$ cat src/rtl/clk_freq_meter_if.sv
// Measurement interface of clk_freq_meter: enable and signal in, gated frequency
// and period results out. Widths must match the meter's parameters.
interface clk_freq_meter_if #(
    parameter int COUNT_W   = 16,
    parameter int PERIOD_W  = 24,
    parameter int GATE_RATE = 1000
);
    localparam int HZ_W = COUNT_W + $clog2(GATE_RATE + 1);

    logic                en;
    logic                sig_in;
    logic [COUNT_W-1:0]  freq_count;
    logic [HZ_W-1:0]     freq_hz;
    logic                freq_valid;
    logic                freq_ovf;
    logic [PERIOD_W-1:0] period_cycles;
    logic                period_valid;
    logic                signal_lost;

    modport master (
        output en, sig_in,
        input  freq_count, freq_hz, freq_valid, freq_ovf,
        input  period_cycles, period_valid, signal_lost
    );

    modport slave (
        input  en, sig_in,
        output freq_count, freq_hz, freq_valid, freq_ovf,
        output period_cycles, period_valid, signal_lost
    );
endinterface

$ cat src/rtl/clk_freq_meter.sv
// Clock/strobe meter: counts synchronized rising edges of sig_in per fixed gate window
// and measures the last input period in clk_in cycles, flagging loss of signal.
module clk_freq_meter #(
    parameter int REF_FREQ  = 50000000,
    parameter int GATE_RATE = 1000,
    parameter int COUNT_W   = 16,
    parameter int PERIOD_W  = 24
) (
    input logic             clk_in,
    input logic             rst_n,
    clk_freq_meter_if.slave bus
);
    localparam int GATE_CYCLES = REF_FREQ / GATE_RATE;
    localparam int GATE_W      = (GATE_CYCLES > 2) ? $clog2(GATE_CYCLES) : 1;
    localparam int HZ_W        = COUNT_W + $clog2(GATE_RATE + 1);

    localparam logic [GATE_W-1:0]   GATE_LAST = GATE_W'(GATE_CYCLES - 1);
    localparam logic [COUNT_W-1:0]  CNT_MAX   = {COUNT_W{1'b1}};
    localparam logic [PERIOD_W-1:0] PCNT_MAX  = {PERIOD_W{1'b1}};
    localparam logic [PERIOD_W-1:0] PCNT_PRE  = PCNT_MAX - PERIOD_W'(1);
    localparam logic [HZ_W-1:0]     RATE      = HZ_W'(GATE_RATE);

    typedef enum logic [1:0] {
        ST_IDLE  = 2'd0,
        ST_ARMED = 2'd1,
        ST_LOST  = 2'd2
    } state_t;

    function automatic logic [PERIOD_W-1:0] pcnt_inc(input logic [PERIOD_W-1:0] v);
        return (v == PCNT_MAX) ? v : v + PERIOD_W'(1);
    endfunction

    logic                s1_r, s2_r, s3_r;
    logic [GATE_W-1:0]   gate_cnt_r;
    logic [COUNT_W-1:0]  edge_cnt_r;
    logic                ovf_r;
    logic [COUNT_W-1:0]  freq_count_r;
    logic [HZ_W-1:0]     freq_hz_r;
    logic                freq_valid_r;
    logic                freq_ovf_r;
    logic [PERIOD_W-1:0] pcnt_r;
    state_t              state_r;
    logic [PERIOD_W-1:0] period_cycles_r;
    logic                period_valid_r;
    logic                signal_lost_r;

    logic                edge_s;
    logic                cnt_sat_s;
    logic [COUNT_W-1:0]  cnt_next_s;
    logic                terminal_s;

    // Two-flop synchronizer plus history flop; runs regardless of en
    always_ff @(posedge clk_in or negedge rst_n) begin
        if (!rst_n) begin
            s1_r <= 1'b0;
            s2_r <= 1'b0;
            s3_r <= 1'b0;
        end else begin
            s1_r <= bus.sig_in;
            s2_r <= s1_r;
            s3_r <= s2_r;
        end
    end

    // Edge detect and saturating next edge count for the current window
    always_comb begin
        edge_s     = s2_r & ~s3_r;
        cnt_sat_s  = edge_s & (edge_cnt_r == CNT_MAX);
        terminal_s = (gate_cnt_r == GATE_LAST);
        cnt_next_s = edge_cnt_r;
        if (edge_s && !cnt_sat_s) begin
            cnt_next_s = edge_cnt_r + COUNT_W'(1);
        end else begin
            cnt_next_s = edge_cnt_r;
        end
    end

    // Gate window: edges counted until the terminal cycle, which publishes and clears
    always_ff @(posedge clk_in or negedge rst_n) begin
        if (!rst_n) begin
            gate_cnt_r   <= '0;
            edge_cnt_r   <= '0;
            ovf_r        <= 1'b0;
            freq_count_r <= '0;
            freq_hz_r    <= '0;
            freq_valid_r <= 1'b0;
            freq_ovf_r   <= 1'b0;
        end else if (!bus.en) begin
            gate_cnt_r   <= '0;
            edge_cnt_r   <= '0;
            ovf_r        <= 1'b0;
            freq_valid_r <= 1'b0;
        end else if (terminal_s) begin
            gate_cnt_r   <= '0;
            edge_cnt_r   <= '0;
            ovf_r        <= 1'b0;
            freq_count_r <= cnt_next_s;
            freq_hz_r    <= HZ_W'(cnt_next_s) * RATE;
            freq_ovf_r   <= ovf_r | cnt_sat_s;
            freq_valid_r <= 1'b1;
        end else begin
            gate_cnt_r   <= gate_cnt_r + GATE_W'(1);
            edge_cnt_r   <= cnt_next_s;
            ovf_r        <= ovf_r | cnt_sat_s;
            freq_valid_r <= 1'b0;
        end
    end

    // Period FSM; an edge always wins over a simultaneous pcnt saturation
    always_ff @(posedge clk_in or negedge rst_n) begin
        if (!rst_n) begin
            pcnt_r          <= '0;
            state_r         <= ST_IDLE;
            period_cycles_r <= '0;
            period_valid_r  <= 1'b0;
            signal_lost_r   <= 1'b0;
        end else if (!bus.en) begin
            pcnt_r         <= '0;
            state_r        <= ST_IDLE;
            period_valid_r <= 1'b0;
        end else if (edge_s) begin
            pcnt_r  <= PERIOD_W'(1);
            state_r <= ST_ARMED;
            case (state_r)
                ST_ARMED: begin
                    period_cycles_r <= pcnt_r;
                    period_valid_r  <= 1'b1;
                end
                ST_LOST: begin
                    signal_lost_r  <= 1'b0;
                    period_valid_r <= 1'b0;
                end
                default: period_valid_r <= 1'b0;
            endcase
        end else begin
            pcnt_r         <= pcnt_inc(pcnt_r);
            period_valid_r <= 1'b0;
            case (state_r)
                ST_IDLE, ST_ARMED: begin
                    if (pcnt_r == PCNT_PRE) begin
                        state_r       <= ST_LOST;
                        signal_lost_r <= 1'b1;
                    end
                end
                ST_LOST: state_r <= ST_LOST;
                default: state_r <= ST_IDLE;
            endcase
        end
    end

    assign bus.freq_count    = freq_count_r;
    assign bus.freq_hz       = freq_hz_r;
    assign bus.freq_valid    = freq_valid_r;
    assign bus.freq_ovf      = freq_ovf_r;
    assign bus.period_cycles = period_cycles_r;
    assign bus.period_valid  = period_valid_r;
    assign bus.signal_lost   = signal_lost_r;
endmodule

$ cat src/flat_wrapper.sv
// flat-port wrapper written by rule: the top's interface ports become plain ports
module clk_freq_meter_flat 
#(
    parameter int REF_FREQ  = 50000000,
    parameter int GATE_RATE = 1000,
    parameter int COUNT_W   = 16,
    parameter int PERIOD_W  = 24
)
  (clk_in, rst_n, bus_en, bus_sig_in, bus_freq_count, bus_freq_hz, bus_freq_valid, bus_freq_ovf, bus_period_cycles, bus_period_valid, bus_signal_lost);
  clk_freq_meter_if #(.COUNT_W(COUNT_W), .PERIOD_W(PERIOD_W), .GATE_RATE(GATE_RATE)) bus_i ();
  input logic clk_in;
  input logic rst_n;
  input wire logic [$bits(bus_i.en)-1:0] bus_en;
  input wire logic [$bits(bus_i.sig_in)-1:0] bus_sig_in;
  output wire logic [$bits(bus_i.freq_count)-1:0] bus_freq_count;
  output wire logic [$bits(bus_i.freq_hz)-1:0] bus_freq_hz;
  output wire logic [$bits(bus_i.freq_valid)-1:0] bus_freq_valid;
  output wire logic [$bits(bus_i.freq_ovf)-1:0] bus_freq_ovf;
  output wire logic [$bits(bus_i.period_cycles)-1:0] bus_period_cycles;
  output wire logic [$bits(bus_i.period_valid)-1:0] bus_period_valid;
  output wire logic [$bits(bus_i.signal_lost)-1:0] bus_signal_lost;
  assign bus_i.en = bus_en;
  assign bus_i.sig_in = bus_sig_in;
  assign bus_freq_count = bus_i.freq_count;
  assign bus_freq_hz = bus_i.freq_hz;
  assign bus_freq_valid = bus_i.freq_valid;
  assign bus_freq_ovf = bus_i.freq_ovf;
  assign bus_period_cycles = bus_i.period_cycles;
  assign bus_period_valid = bus_i.period_valid;
  assign bus_signal_lost = bus_i.signal_lost;
  clk_freq_meter #(.REF_FREQ(REF_FREQ), .GATE_RATE(GATE_RATE), .COUNT_W(COUNT_W), .PERIOD_W(PERIOD_W)) u_core (.clk_in(clk_in), .rst_n(rst_n), .bus(bus_i));
endmodule
$ cat config.mk
export PLATFORM = asap7
export DESIGN_NAME = clk_freq_meter_flat
export DESIGN_NICKNAME = d
export VERILOG_FILES = /design/src/rtl/clk_freq_meter_if.sv /design/src/rtl/clk_freq_meter.sv /design/src/flat_wrapper.sv
export SDC_FILE = /design/constraint.sdc
export NUM_CORES = 1
export LEC_CHECK = 0
export BUFFER_PORTS_ARGS = -buffer_cell BUFx2_ASAP7_75t_R
export CORE_ASPECT_RATIO = 1.4
export CORE_UTILIZATION = 30
export CORNER = BC
export DETAILED_ROUTE_END_ITERATION = 6
export SETUP_SLACK_MARGIN = 10.0
export SLEW_MARGIN = 20
export SYNTH_ARGS = -nofsm -noshare
export SYNTH_HDL_FRONTEND = slang
export SYNTH_SLANG_ARGS = --single-unit
$ cat constraint.sdc
# times in ps, capacitances in fF
create_clock -name clk_in -period 1550 [get_ports clk_in]
set_input_delay 155 -clock clk_in [delete_from_list [all_inputs] [get_ports clk_in]]
set_output_delay 155 -clock clk_in [all_outputs]
set_load 5 [all_outputs]
==> results of run 1 <==
layer usage:
metal / global-route usage / wire length [microns] / part of all wire
M7: 0 / 0 / 0
M6: 0 / 0 / 0
M5: 0.0158 / 57 / 0.024
M4: 0.0168 / 157 / 0.065
M3: 0.135 / 1320 / 0.55
M2: 0.126 / 878 / 0.36
per-stage QoR:
step,cell area [sq um],hold slack (ps),instances
floorplan,130,30.8,1021
finish,147,31.4,1269
global route,147,33.6,1269
global placement,138,31.8,1237
detailed placement,138,31.7,1237
CTS,147,31.9,1269
critical path, cell delays in order (launching register included):
cell         delay [ps]
DFFASRHQNx1          70
OR4x1                41
OR2x2                25
OR4x2                41
OA21x2               25
NOR2x1               40
FAx1                 62
INVx1                14
FAx1                 73
FAx1                 50
INVx1                11
OR4x1                26
OA211x2              29
XOR2x2               32
AND2x2               19
AOI211x1             18
AND3x1               18
NAND2x1               7
OA211x2              20
AND3x2               19
sequential cells by signal (all words and copies together) (netlist names), 2 cells and up:
name,count
u_core.pcnt_r,24
u_core.gate_cnt_r,16
u_core.bus.freq_count,16
u_core.bus.period_cycles,24
u_core.edge_cnt_r,16
u_core.bus.freq_hz,21
u_core.state_r,2
cells in the mapped netlist, types with 2 or more instances:
| library cell | n |
|---|---|
| AND2x2 | 58 |
| AND3x1 | 38 |
| AND4x1 | 6 |
| AO21x1 | 46 |
| AO221x1 | 4 |
| AO32x1 | 2 |
| AOI21x1 | 7 |
| BUFx2 | 33 |
| DFFASRHQNx1 | 127 |
| FAx1 | 49 |
| INVx1 | 139 |
| MAJx2 | 16 |
| NAND2x1 | 65 |
| NOR2x1 | 19 |
| OA211x2 | 11 |
| OA21x2 | 82 |
| OAI21x1 | 15 |
| OR2x2 | 26 |
| OR3x1 | 38 |
| OR4x1 | 17 |
| OR5x1 | 6 |
| XNOR2x2 | 40 |
| XOR2x2 | 33 |
layout make-up:
cell class | instances | area share
timing repair buffer | 75 | 0.0378
sequential | 127 | 0.328
tie | 130 | 0.0387
clock buffer | 19 | 0.0393
multi-input combinational | 589 | 0.456
tap | 176 | 0.0350
inverter | 140 | 0.0418
clock inverter | 13 | 0.0233
how the worst max path moves through the flow:
stage | from | endpoint
floorplan | u_core.edge_cnt_r[13] | u_core.bus.freq_hz[20]
global placement | u_core.edge_cnt_r[1] | u_core.bus.freq_hz[24]
global route | u_core.edge_cnt_r[1] | u_core.bus.freq_hz[24]
detailed placement | u_core.edge_cnt_r[1] | u_core.bus.freq_hz[24]
finish | u_core.edge_cnt_r[1] | u_core.bus.freq_hz[24]
CTS | u_core.edge_cnt_r[1] | u_core.bus.freq_hz[24]
report_power, final:
group / switching (W) / internal, W
Clock: 0.0000735 / 0.000116
Sequential: 0.00000274 / 0.0000855
Combinational: 0.0000285 / 0.0000168
logic make-up after synthesis:
logic type / Yosys count / share of synthesized area
buffers and inverters: 175 / 0.0710
AOI/OAI and AO/OA: 172 / 0.144
xor gates and xnor gates: 74 / 0.0959
other: 2 / 0.000706
and+or+nand+nor: 278 / 0.202
DFF: 127 / 0.388
adders and majority gates: 65 / 0.0976
==> summary.md, run 1 <==
| Metric | Value |
|---|---|
| Clock root buffer | BUFx8 |
| Max FO, Critical Path | 10 |
| CP arrival | 714 ps |
| Remaining global-route overflow | 0 |
| Post-layout nets | 1133 |
| Area Overhead vs Synth | 18.4% |
| DRT antenna net count | 0 |
| Starting density of the core | 0.305 |
| LEAKAGE | 85.2 nW |
| R2R Path Start | u_core.edge_cnt_r[1] |
| Worst min-delay path endpoint | u_core.s2_r |
| Area of the multi-input gates | 66.9 sq um |
| Max_slew headroom | 0.479 |
| Worst Setup Start Kind | flip-flop |
| Worst hold path class | flip-flop to flip-flop |
| Post-Place Worst Slack | 893 ps |
| Clock Tree Buf Depth | 2 |
| Routed vias | 8160 |
| Commonest non-fill, non-tap cell in the layout | INVx1 |
| Setup TNS | 0 ps |
| Vias per cell | ~6.4 |
| Mean post-synth cell area | 0.139 sq um |
| Largest area contributor in the netlist | DFFASRHQNx1 |
| GP Congestion | 0.536 |
| Synth Cell Area | 124 sq um |
| Actual slew at the worst max-slew pin | 167 ps |
| Worst R2R End | u_core.bus.freq_hz[24] |
| Die width | 19.2 microns |
| Die area | 500 sq um |
| Power, Total | 0.000323 W |
| Ys async rst share | 1.00 |
| Setup crit end kind | flip-flop |
| Post-Syn Instances | 893 |
| Final Max Tran Viols | 0 |
| Die Ht | 26.1 microns |
| Top Ports | 74 |
| Total track usage | 0.0607 |
| Largest net degree at the start of global routing | 68 |
| Max Fclk | 1.50 GHz |
| First-pass GRT wire length | 3.89 mm |
| Fin Clk Skew | between 10 and 15 ps |
| DRT iter0 DRCs | about 240 |
| Post_cts resized | 0 |
| Final setup vio count | 0 |
| Final Worst Setup Slack | just under 900 ps |
| Outcome | completed |
| CTS Buf Count | 17 |
| Number of remaining DRC errors | 0 |
| VDD IR-drop max | around 1.1 mV |
| CTS tree | built |
| Path depth of the worst reg2reg path | 19 |
| Detail Placement HPWL | about 1.8 mm |
| ANT cells | 0 |
| # H-tree levels | 4 |
| Distinct cells, synth | 39 |
| Max_cap viols | 0 |
| Ys Warns | 1 |
| Core ar. | 407 sq um |
| Router iterations before antenna repair | 4 |
| PD cells | 2200 mW/mm^2 |
| Share of cells above drive strength 1 | 0.346 |
| Filler Cell Count | 1917 |
| Sequential Area | 48.1 sq um |
| Final wirelength | 2.41 mm |
| Commonest non-fill, non-tap cells in the layout | INVx1, DFFASRHQNx1, TIEHIx1, OA21x2, BUFx2 |
| R2r setup slk | 882 ps |
| Worst hold stages | 1 |
| Critical path class | flip-flop to flip-flop |
| RSZ-0062 raised after global routing | no |
| Sequential area share after synthesis | 0.388 |
| Dominant synthesized flop cell | DFFASRHQNx1 |
| Final hold vios | 0 |
| Synth top area share | 0.388 |
| Synthesized flop and latch total | 127 |
| Critical Path RT | 1596 ps |
| CTS Hold Bufs | 0 |
| Number of port buffers | 70 |
| Sink Count | 127 |
| Post-route minimum period | between 600 and 700 ps |
| Final period util | 0.431 |
| Hold path startpoint | u_core.s1_r |
| Postcts setup bufs | 0 |
| Average wire per standard cell | 1.90 microns |
| Worst-Skew Late Latency | 66 ps |
| # rows | a little under 90 |
| Number of global-route vias before repair | 7623 |
| Clock Pin Slew Worst Setup and Hold Paths | approximately 11 ps |
| Ranking of synthesized cells by area | DFFASRHQNx1, FAx1, OA21x2 |
| Final Core Density | 0.361 |
(Power assumes the default switching activity.)
==> run 2: changes to the inputs <==
ABC_AREA = 1   (was unset)
clock period = 620 ps   (was 1550 ps; I/O delays follow)
==> run 2 against run 1 <==
Maximum frequency rose by 13%. Final cell count increased by 7.9%. Critical endpoint is now u_core.bus.freq_hz[23]. Die area is 0.92% higher. Power grew to 2.8 times the previous value. Flip-flop and latch count unchanged. Largest cell class unchanged. First-iteration DRC count shrank 17%. Combinational power grew to 3.9 times the previous value. Design area grew 2.0%.
==> summary.md, run 2 <==
| Metric | Value |
|---|---|
| Die width | 19.3 microns (+0.45%) |
| LEAKAGE | 88.6 nW (+4.0%) |
| CTS Buf Count | 17 (unchanged) |
| Post-route minimum period | 589 ps (-78.7 ps) |
| Vias per cell | 5.90 (-8.3%) |
| Worst hold path class | input port to flip-flop |
| Remaining global-route overflow | 0 (unchanged) |
| First-pass GRT wire length | 3.81 mm (-1.8%) |
| Sink Count | 127 (unchanged) |
| Critical path buffers and inverters | 2 (unchanged) |
| ANT cells | 0 (unchanged) |
| Outcome | completed |
| Clock Pin Slew Worst Setup and Hold Paths | 11 ps (about the same) |
| Average wire per standard cell | 1.73 microns (-8.8%) |
| Synth top area share | 0.384 (-0.00389) |
| Synth top cells by count | INVx1, DFFASRHQNx1, NOR2x1 |
| Cell Chain, Critical Path | NOR2x2, NAND2x2, NOR2x2, AOI21x1, NAND2x2, NOR2x1, XOR2x2, INVx1, FAx1, FAx1, FAx1, FAx1, BUFx3, XOR2x2, AO21x1, AO21x1, AO221x1, AOI21x1, XOR2x2, OAI21x1 |
| Mean post-synth cell area | 0.132 sq um (-5.1%) |
| Starting density of the core | 0.302 (-0.00228) |
| CP arrival | 631 ps (-83 ps) |
| Total track usage | 0.0595 (-0.00124) |
| Router iterations before antenna repair | 3 (-1) |
| DRT iter0 DRCs | 200 (-17%) |
| Routed length on M2 | 856 microns (-2.5%) |
| Final setup vio count | 0 (unchanged) |
| Sequential area share after synthesis | 0.384 (-0.00389) |
| Max FO, Critical Path | 8 (-2) |
| Core ar. | 414 sq um (+1.8%) |
| # rows | 89 (+1.1%) |
| RSZ-0062 raised after global routing | no |
| GP Congestion | 0.534 (-0.50%) |
| Die area | 504 sq um (+0.92%) |
| Ranking of synthesized cells by area | DFFASRHQNx1, NOR2x1, FAx1 |
| CP peak stage delay | 54 ps (-19 ps) |
| Detail Placement HPWL | 1.85 mm (+3.2%) |
| Ys Warns | 1 (unchanged) |
| Die Ht | 26.2 microns (+0.46%) |
| Setup TNS | 0 ps (unchanged) |
| M3 Routed Length | 1.33 mm (+0.99%) |
| Largest net degree at the start of global routing | 82 (+21%) |
| Worst Setup Start Kind | flip-flop |
| Clock root buffer | BUFx8 |
| Setup crit end kind | flip-flop |
| Number of global-route vias before repair | 7761 (+1.8%) |
| Distinct cells, synth | 32 (-18%) |
| Synthesized flop and latch total | 127 (unchanged) |
| Final Max Tran Viols | 0 (unchanged) |
| Largest area contributor in the netlist | DFFASRHQNx1 |
| Final Worst Setup Slack | 30.7 ps (-851 ps) |
| Worst-Skew Late Latency | 60 ps (-6 ps) |
| PD cells | 5970 mW/mm^2 (+170%) |
| Max_slew headroom | 0.365 (-0.113) |
| Final wirelength | 2.37 mm (-1.6%) |
| Dominant synthesized flop cell | DFFASRHQNx1 |
| Post-layout nets | 1231 (+8.6%) |
| DRT antenna net count | 0 (unchanged) |
| Fin cells | 1369 (+7.9%) |
| Ys async rst share | 1.00 (unchanged) |
| Final period util | 0.950 (+0.519) |
| Post-Syn Instances | 951 (+6.5%) |
| Fin Clk Skew | 5.25 ps (-7.44 ps) |
| Top Family by Delay on Critical Path | adder cells |
| Routed vias | 8073 (-1.1%) |
| Area Overhead vs Synth | 19.6% |
| Top Ports | 74 (unchanged) |
| Actual slew at the worst max-slew pin | 203 ps (+36.3 ps) |
| # H-tree levels | 4 (unchanged) |
| Final hold vios | 0 (unchanged) |
| Share of cells above drive strength 1 | 0.255 (-0.0906) |
| CTS tree | built |
| Power, Total | 0.000895 W (+180%) |
| Max_cap viols | 0 (unchanged) |
| Max Fclk | 1.70 GHz (+13%) |
| VDD IR-drop max | 2.63 mV (+150%) |
| Critical Path RT | 662 ps (-935 ps) |
| Count leader, synth | INVx1 |
| Slowest CP cell | DFFASRHQNx1 |
| Number of remaining DRC errors | 0 (unchanged) |
| Routed length on M4 | 150 microns (-4.5%) |
| Top cell by count, worst path | FAx1 |
| Placed instance count | 1316 (+6.4%) |
| Commonest non-fill, non-tap cells in the layout | INVx1, DFFASRHQNx1, TIEHIx1, NOR2x1, AO21x1 |
| Critical path class | flip-flop to flip-flop |
| Post-Place Worst Slack | 6.19 ps (-887 ps) |
| Synth Cell Area | 125 sq um (+1.0%) |
| Commonest non-fill, non-tap cell in the layout | INVx1 |
| Number of port buffers | 70 (unchanged) |
| Clock Tree Buf Depth | 2 (unchanged) |
run 2: through the flow:
stage / area [sq um] / hold WS, ps / util
floorplan: 131 / 30.8 / -
global placement: 140 / 38.2 / 0.339
detailed placement: 140 / 38.2 / 0.339
CTS: 148 / 10.8 / 0.357
global route: 150 / 11.0 / 0.362
finish: 150 / 13.0 / 0.362
run 2: final timing paths:
kind	cells after the start	end	from	slack (ps)
min in group asynchronous	1	u_core.bus.freq_count[13]	rst_n	28
max in group asynchronous	2	u_core.pcnt_r[1]	rst_n	461
hold / removal	2	u_core.s1_r	bus_sig_in	13
setup / recovery	20	u_core.bus.freq_hz[23]	u_core.edge_cnt_r[0]	31
setup reg to reg	20	u_core.bus.freq_hz[23]	u_core.edge_cnt_r[0]	31
hold reg to reg	1	u_core.s2_r	u_core.s1_r	37
run 2: logic make-up after synthesis:
group	after synthesis	synth area share
simple gates	301	0.218
buf+inv	227	0.0861
compound gates	173	0.139
flops	127	0.384
xor+xnor	68	0.0874
fa+ha+maj	53	0.0841
other cells	2	0.000699
run 2: cell type report:
cell class | count | area (sq um)
tap | 178 | 5.19
multi-input combinational | 595 | 66.4
sequential | 127 | 48.1
tie | 130 | 5.69
clock buffer | 22 | 6.42
fill | 2024 | 264
inverter | 203 | 9.00
timing repair buffer | 104 | 8.08
clock inverter | 10 | 0.875
run 2: timing repair:
item | 4_1_cts | 5_1_grt
hold buffers | 1 | 0
setup endpoints to repair | 2 | 10
setup buffers | 2 | 18
gates resized for setup | 0 | 6
hold endpoints to repair | 1 | 0
pin swaps | 4 | 14
run 2: report_power, final:
group | leakage (nW) | internal, W | total (W) | switching (W)
combinational | 67.4 | 0.0000712 | 0.000178 | 0.000107
clock | 7.09 | 0.000306 | 0.000467 | 0.000161
sequential | 14.1 | 0.000237 | 0.000250 | 0.0000127
run 2: metal layers:
metal  share of wire  GRT usage
M7                 0          0
M6                 0          0
M3              0.56      0.137
M2              0.36      0.122
M5             0.014     0.0115
M4             0.063     0.0159
==> run 3: changes to the inputs <==
CORE_MARGIN = 2.5   (was unset)
==> run 3 against run 2 <==
Clock skew rose by 0.83 ps. Sequential power barely moved. Sequential share of layout area rose by 0.14 points. Wire length rose by 3.4%. Hold slack got worse by 6.8 ps. Flip-flop and latch count did not move. Register-to-register slack barely moved. Combinational power barely moved. Critical path depth rose by 2. Critical path type unchanged. Largest cell class unchanged. Highest routed layer unchanged.
==> summary.md, run 3 (same netlist as run 2, synthesis figures left out) <==
| Metric | Value |
|---|---|
| Fin Clk Skew | 6.08 ps (+0.833 ps) |
| Internal power | 0.000626 W (+2.0%) |
| Switching portion of total power | 0.303 (-0.0101) |
| Largest net degree at the start of global routing | 78 (-4.9%) |
| RSZ-0062 raised after global routing | no |
| Clock Tree Buf Depth | 2 (unchanged) |
| Final Core Density | 0.364 (+0.00258) |
| # H-tree levels | 4 (unchanged) |
| Critical path class | flip-flop to flip-flop |
| Remaining global-route overflow | 0 (unchanged) |
| CTS tree | built |
| Vias per cell | 5.92 (+0.34%) |
| Worst Setup Start Kind | flip-flop |
| CTS Buf Count | 17 (unchanged) |
| Area Overhead vs Synth | 19.1% |
| DRT antenna net count | 0 (unchanged) |
| Routed length on M2 | 866 microns (+1.2%) |
| CP arrival | 631 ps (about the same) |
| Sequential Area | 48.1 sq um (unchanged) |
| Critical path buffers and inverters | 3 (+1) |
| Top Ports | 74 (unchanged) |
| Critical Path Stages | 22 (+10%) |
| Routed length on M4 | 158 microns (+5.3%) |
| Cell Chain, Critical Path | NOR2x1, NAND2x2, NOR2x1, INVx1, OAI21x1, NOR2x1, AND3x1, AO21x1, AND2x2, INVx1, FAx1, FAx1, FAx1, FAx1, XOR2x2, INVx1, OA21x2, AND2x2, AOI21x1, AOI21x1, XOR2x1, OAI21x1 |
| Sw Pwr | 0.000273 W (-2.7%) |
| Final Worst Setup Slack | 29.5 ps (-1.24 ps) |
| Worst hold path class | input port to asynchronous set/reset pin |
| Setup crit end kind | flip-flop |
| Final Max Tran Viols | 0 (unchanged) |
| Slowest CP cell | FAx1 |
| GP Congestion | 0.537 (+0.67%) |
| Commonest non-fill, non-tap cell in the layout | INVx1 |
| Post-Place Worst Slack | 18.7 ps (+12.5 ps) |
| Number of global-route vias before repair | 7840 (+1.0%) |
| Core ar. | 409 sq um (-1.1%) |
| Final setup vio count | 0 (unchanged) |
| Die Ht | 29.2 microns (+11%) |
| Router iterations before antenna repair | 4 (+1) |
| Top routing layer in use | M5 |
| M3 Routed Length | 1.39 mm (+4.7%) |
| Top Family by Delay on Critical Path | adder cells |
| Post-layout nets | 1223 (-0.65%) |
| Max_cap viols | 0 (unchanged) |
| Total track usage | 0.0465 (-0.0129) |
| DRT iter0 DRCs | 138 (-31%) |
| Clock root buffer | BUFx8 |
| Fin cells | 1358 (-0.80%) |
| Comb pwr share | 0.202 (+0.003) |
| Max_slew headroom | 0.601 (+0.236) |
| First-pass GRT wire length | 3.95 mm (+3.6%) |
| Share of cells above drive strength 1 | 0.249 (-0.00652) |
| Setup TNS | 0 ps (unchanged) |
| ANT cells | 0 (unchanged) |
| PD cells | 6030 mW/mm^2 (+0.92%) |
| Final wirelength | 2.45 mm (+3.4%) |
| Average wire per standard cell | 1.81 microns (+4.3%) |
| Post-route minimum period | 590 ps (+1.24 ps) |
| Actual slew at the worst max-slew pin | 128 ps (-75.5 ps) |
| Clock share of power | 0.520 (-0.002) |
| VDD IR-drop max | 3.05 mV (+16%) |
| Max FO, Critical Path | 4 (-4) |
| Detail Placement HPWL | 1.94 mm (+4.5%) |
| Filler Cell Count | 1991 (-1.6%) |
| # rows | 88 (-1.1%) |
| Starting density of the core | 0.306 (+0.00344) |
| Top cell by count, worst path | FAx1 |
| LEAKAGE | 87.8 nW (-0.90%) |
| Commonest non-fill, non-tap cells in the layout | INVx1, DFFASRHQNx1, TIEHIx1, NOR2x1, AO21x1 |
| Worst-Skew Late Latency | 61 ps (about the same) |
| Area of the multi-input gates | 66.3 sq um (-0.18%) |
| Max Fclk | 1.69 GHz (-0.21%) |
| Routed vias | 8035 (-0.47%) |
| Clock Pin Slew Worst Setup and Hold Paths | 11 ps (about the same) |
| Final period util | 0.952 (+0.00200) |
| Power, Total | 0.000899 W (+0.50%) |
| Die area | 650 sq um (+29%) |
| Sink Count | 127 (unchanged) |
| Outcome | completed |
| Path depth of the worst reg2reg path | 22 (+10%) |
| Number of port buffers | 70 (unchanged) |
| Die width | 22.3 microns (+16%) |
| Placed instance count | 1314 (-0.15%) |
| Number of remaining DRC errors | 0 (unchanged) |
| Reg power frac | 0.278 (-0.002) |
| Critical Path RT | 660 ps (about the same) |
| CP peak stage delay | 58 ps (+3 ps) |
| Final hold vios | 0 (unchanged) |
-- run 3: area by class of cell --
class / instances / area share
Clock inverter: 7 / 0.00371
Timing Repair Buffer: 96 / 0.0510
Tie cell: 130 / 0.0381
Multi-Input combinational cell: 595 / 0.444
Inverter: 203 / 0.0602
Clock buffer: 24 / 0.0454
Tap cell: 176 / 0.0344
Sequential cell: 127 / 0.323
-- run 3: timing repair --
item,in CTS,in global routing
endpoints found under the hold margin,1,0
setup buffers,0,11
hold buffers,1,0
endpoints found under the setup margin,0,9
gates resized for setup,0,3
-- run 3: worst reg2reg max path: stages (launching register included) --
cell	delay, ps
DFFASRHQNx1	50
NOR2x1	17
NAND2x2	15
NOR2x1	17
INVx1	11
OAI21x1	14
NOR2x1	15
AND3x1	27
AO21x1	17
AND2x2	16
INVx1	14
FAx1	48
FAx1	56
FAx1	55
FAx1	58
XOR2x2	31
INVx1	11
OA21x2	22
AND2x2	17
AOI21x1	14
AOI21x1	14
XOR2x1	21
OAI21x1	9
-- run 3: through the flow --
stage / hold slack [ps] / area [sq um]
detailed placement: 34.7 / 140
global route: 9.21 / 149
finish: 6.16 / 149
global placement: 35.7 / 140
CTS: 11.6 / 148
floorplan: 30.8 / 131
-- run 3: power by group through the flow --
| stage | sequential, W | clock [W] | combinational, W |
|---|---|---|---|
| after global placement | 0.000254 | 0 | 0.000178 |
| after floorplan | 0.000253 | 0 | 0.000145 |
| after global routing | 0.000251 | 0.000486 | 0.000192 |
| after CTS | 0.000251 | 0.000475 | 0.000179 |
| final | 0.000250 | 0.000468 | 0.000181 |
| after detailed placement | 0.000255 | 0 | 0.000179 |
-- run 3: worst paths after layout --
path | startpoint | to | slack (ps)
max in group asynchronous | rst_n | u_core.pcnt_r[14] | 460
worst max-delay path | u_core.edge_cnt_r[8] | u_core.bus.freq_hz[21] | 30
worst min-delay path | rst_n | u_core.bus.freq_count[12] | 6
worst min register to register | u_core.s1_r | u_core.s2_r | 35
worst max register to register | u_core.edge_cnt_r[8] | u_core.bus.freq_hz[21] | 30
min in group clk_in | bus_sig_in | u_core.s1_r | 14
-- run 3: metal layers --
layer / up-vias / track usage
M7: - / 0
M6: 0 / 0
M5: 0 / 0.00740
M4: 38 / 0.0153
M3: 282 / 0.108
M2: 4591 / 0.0917
M1: 3124 / -
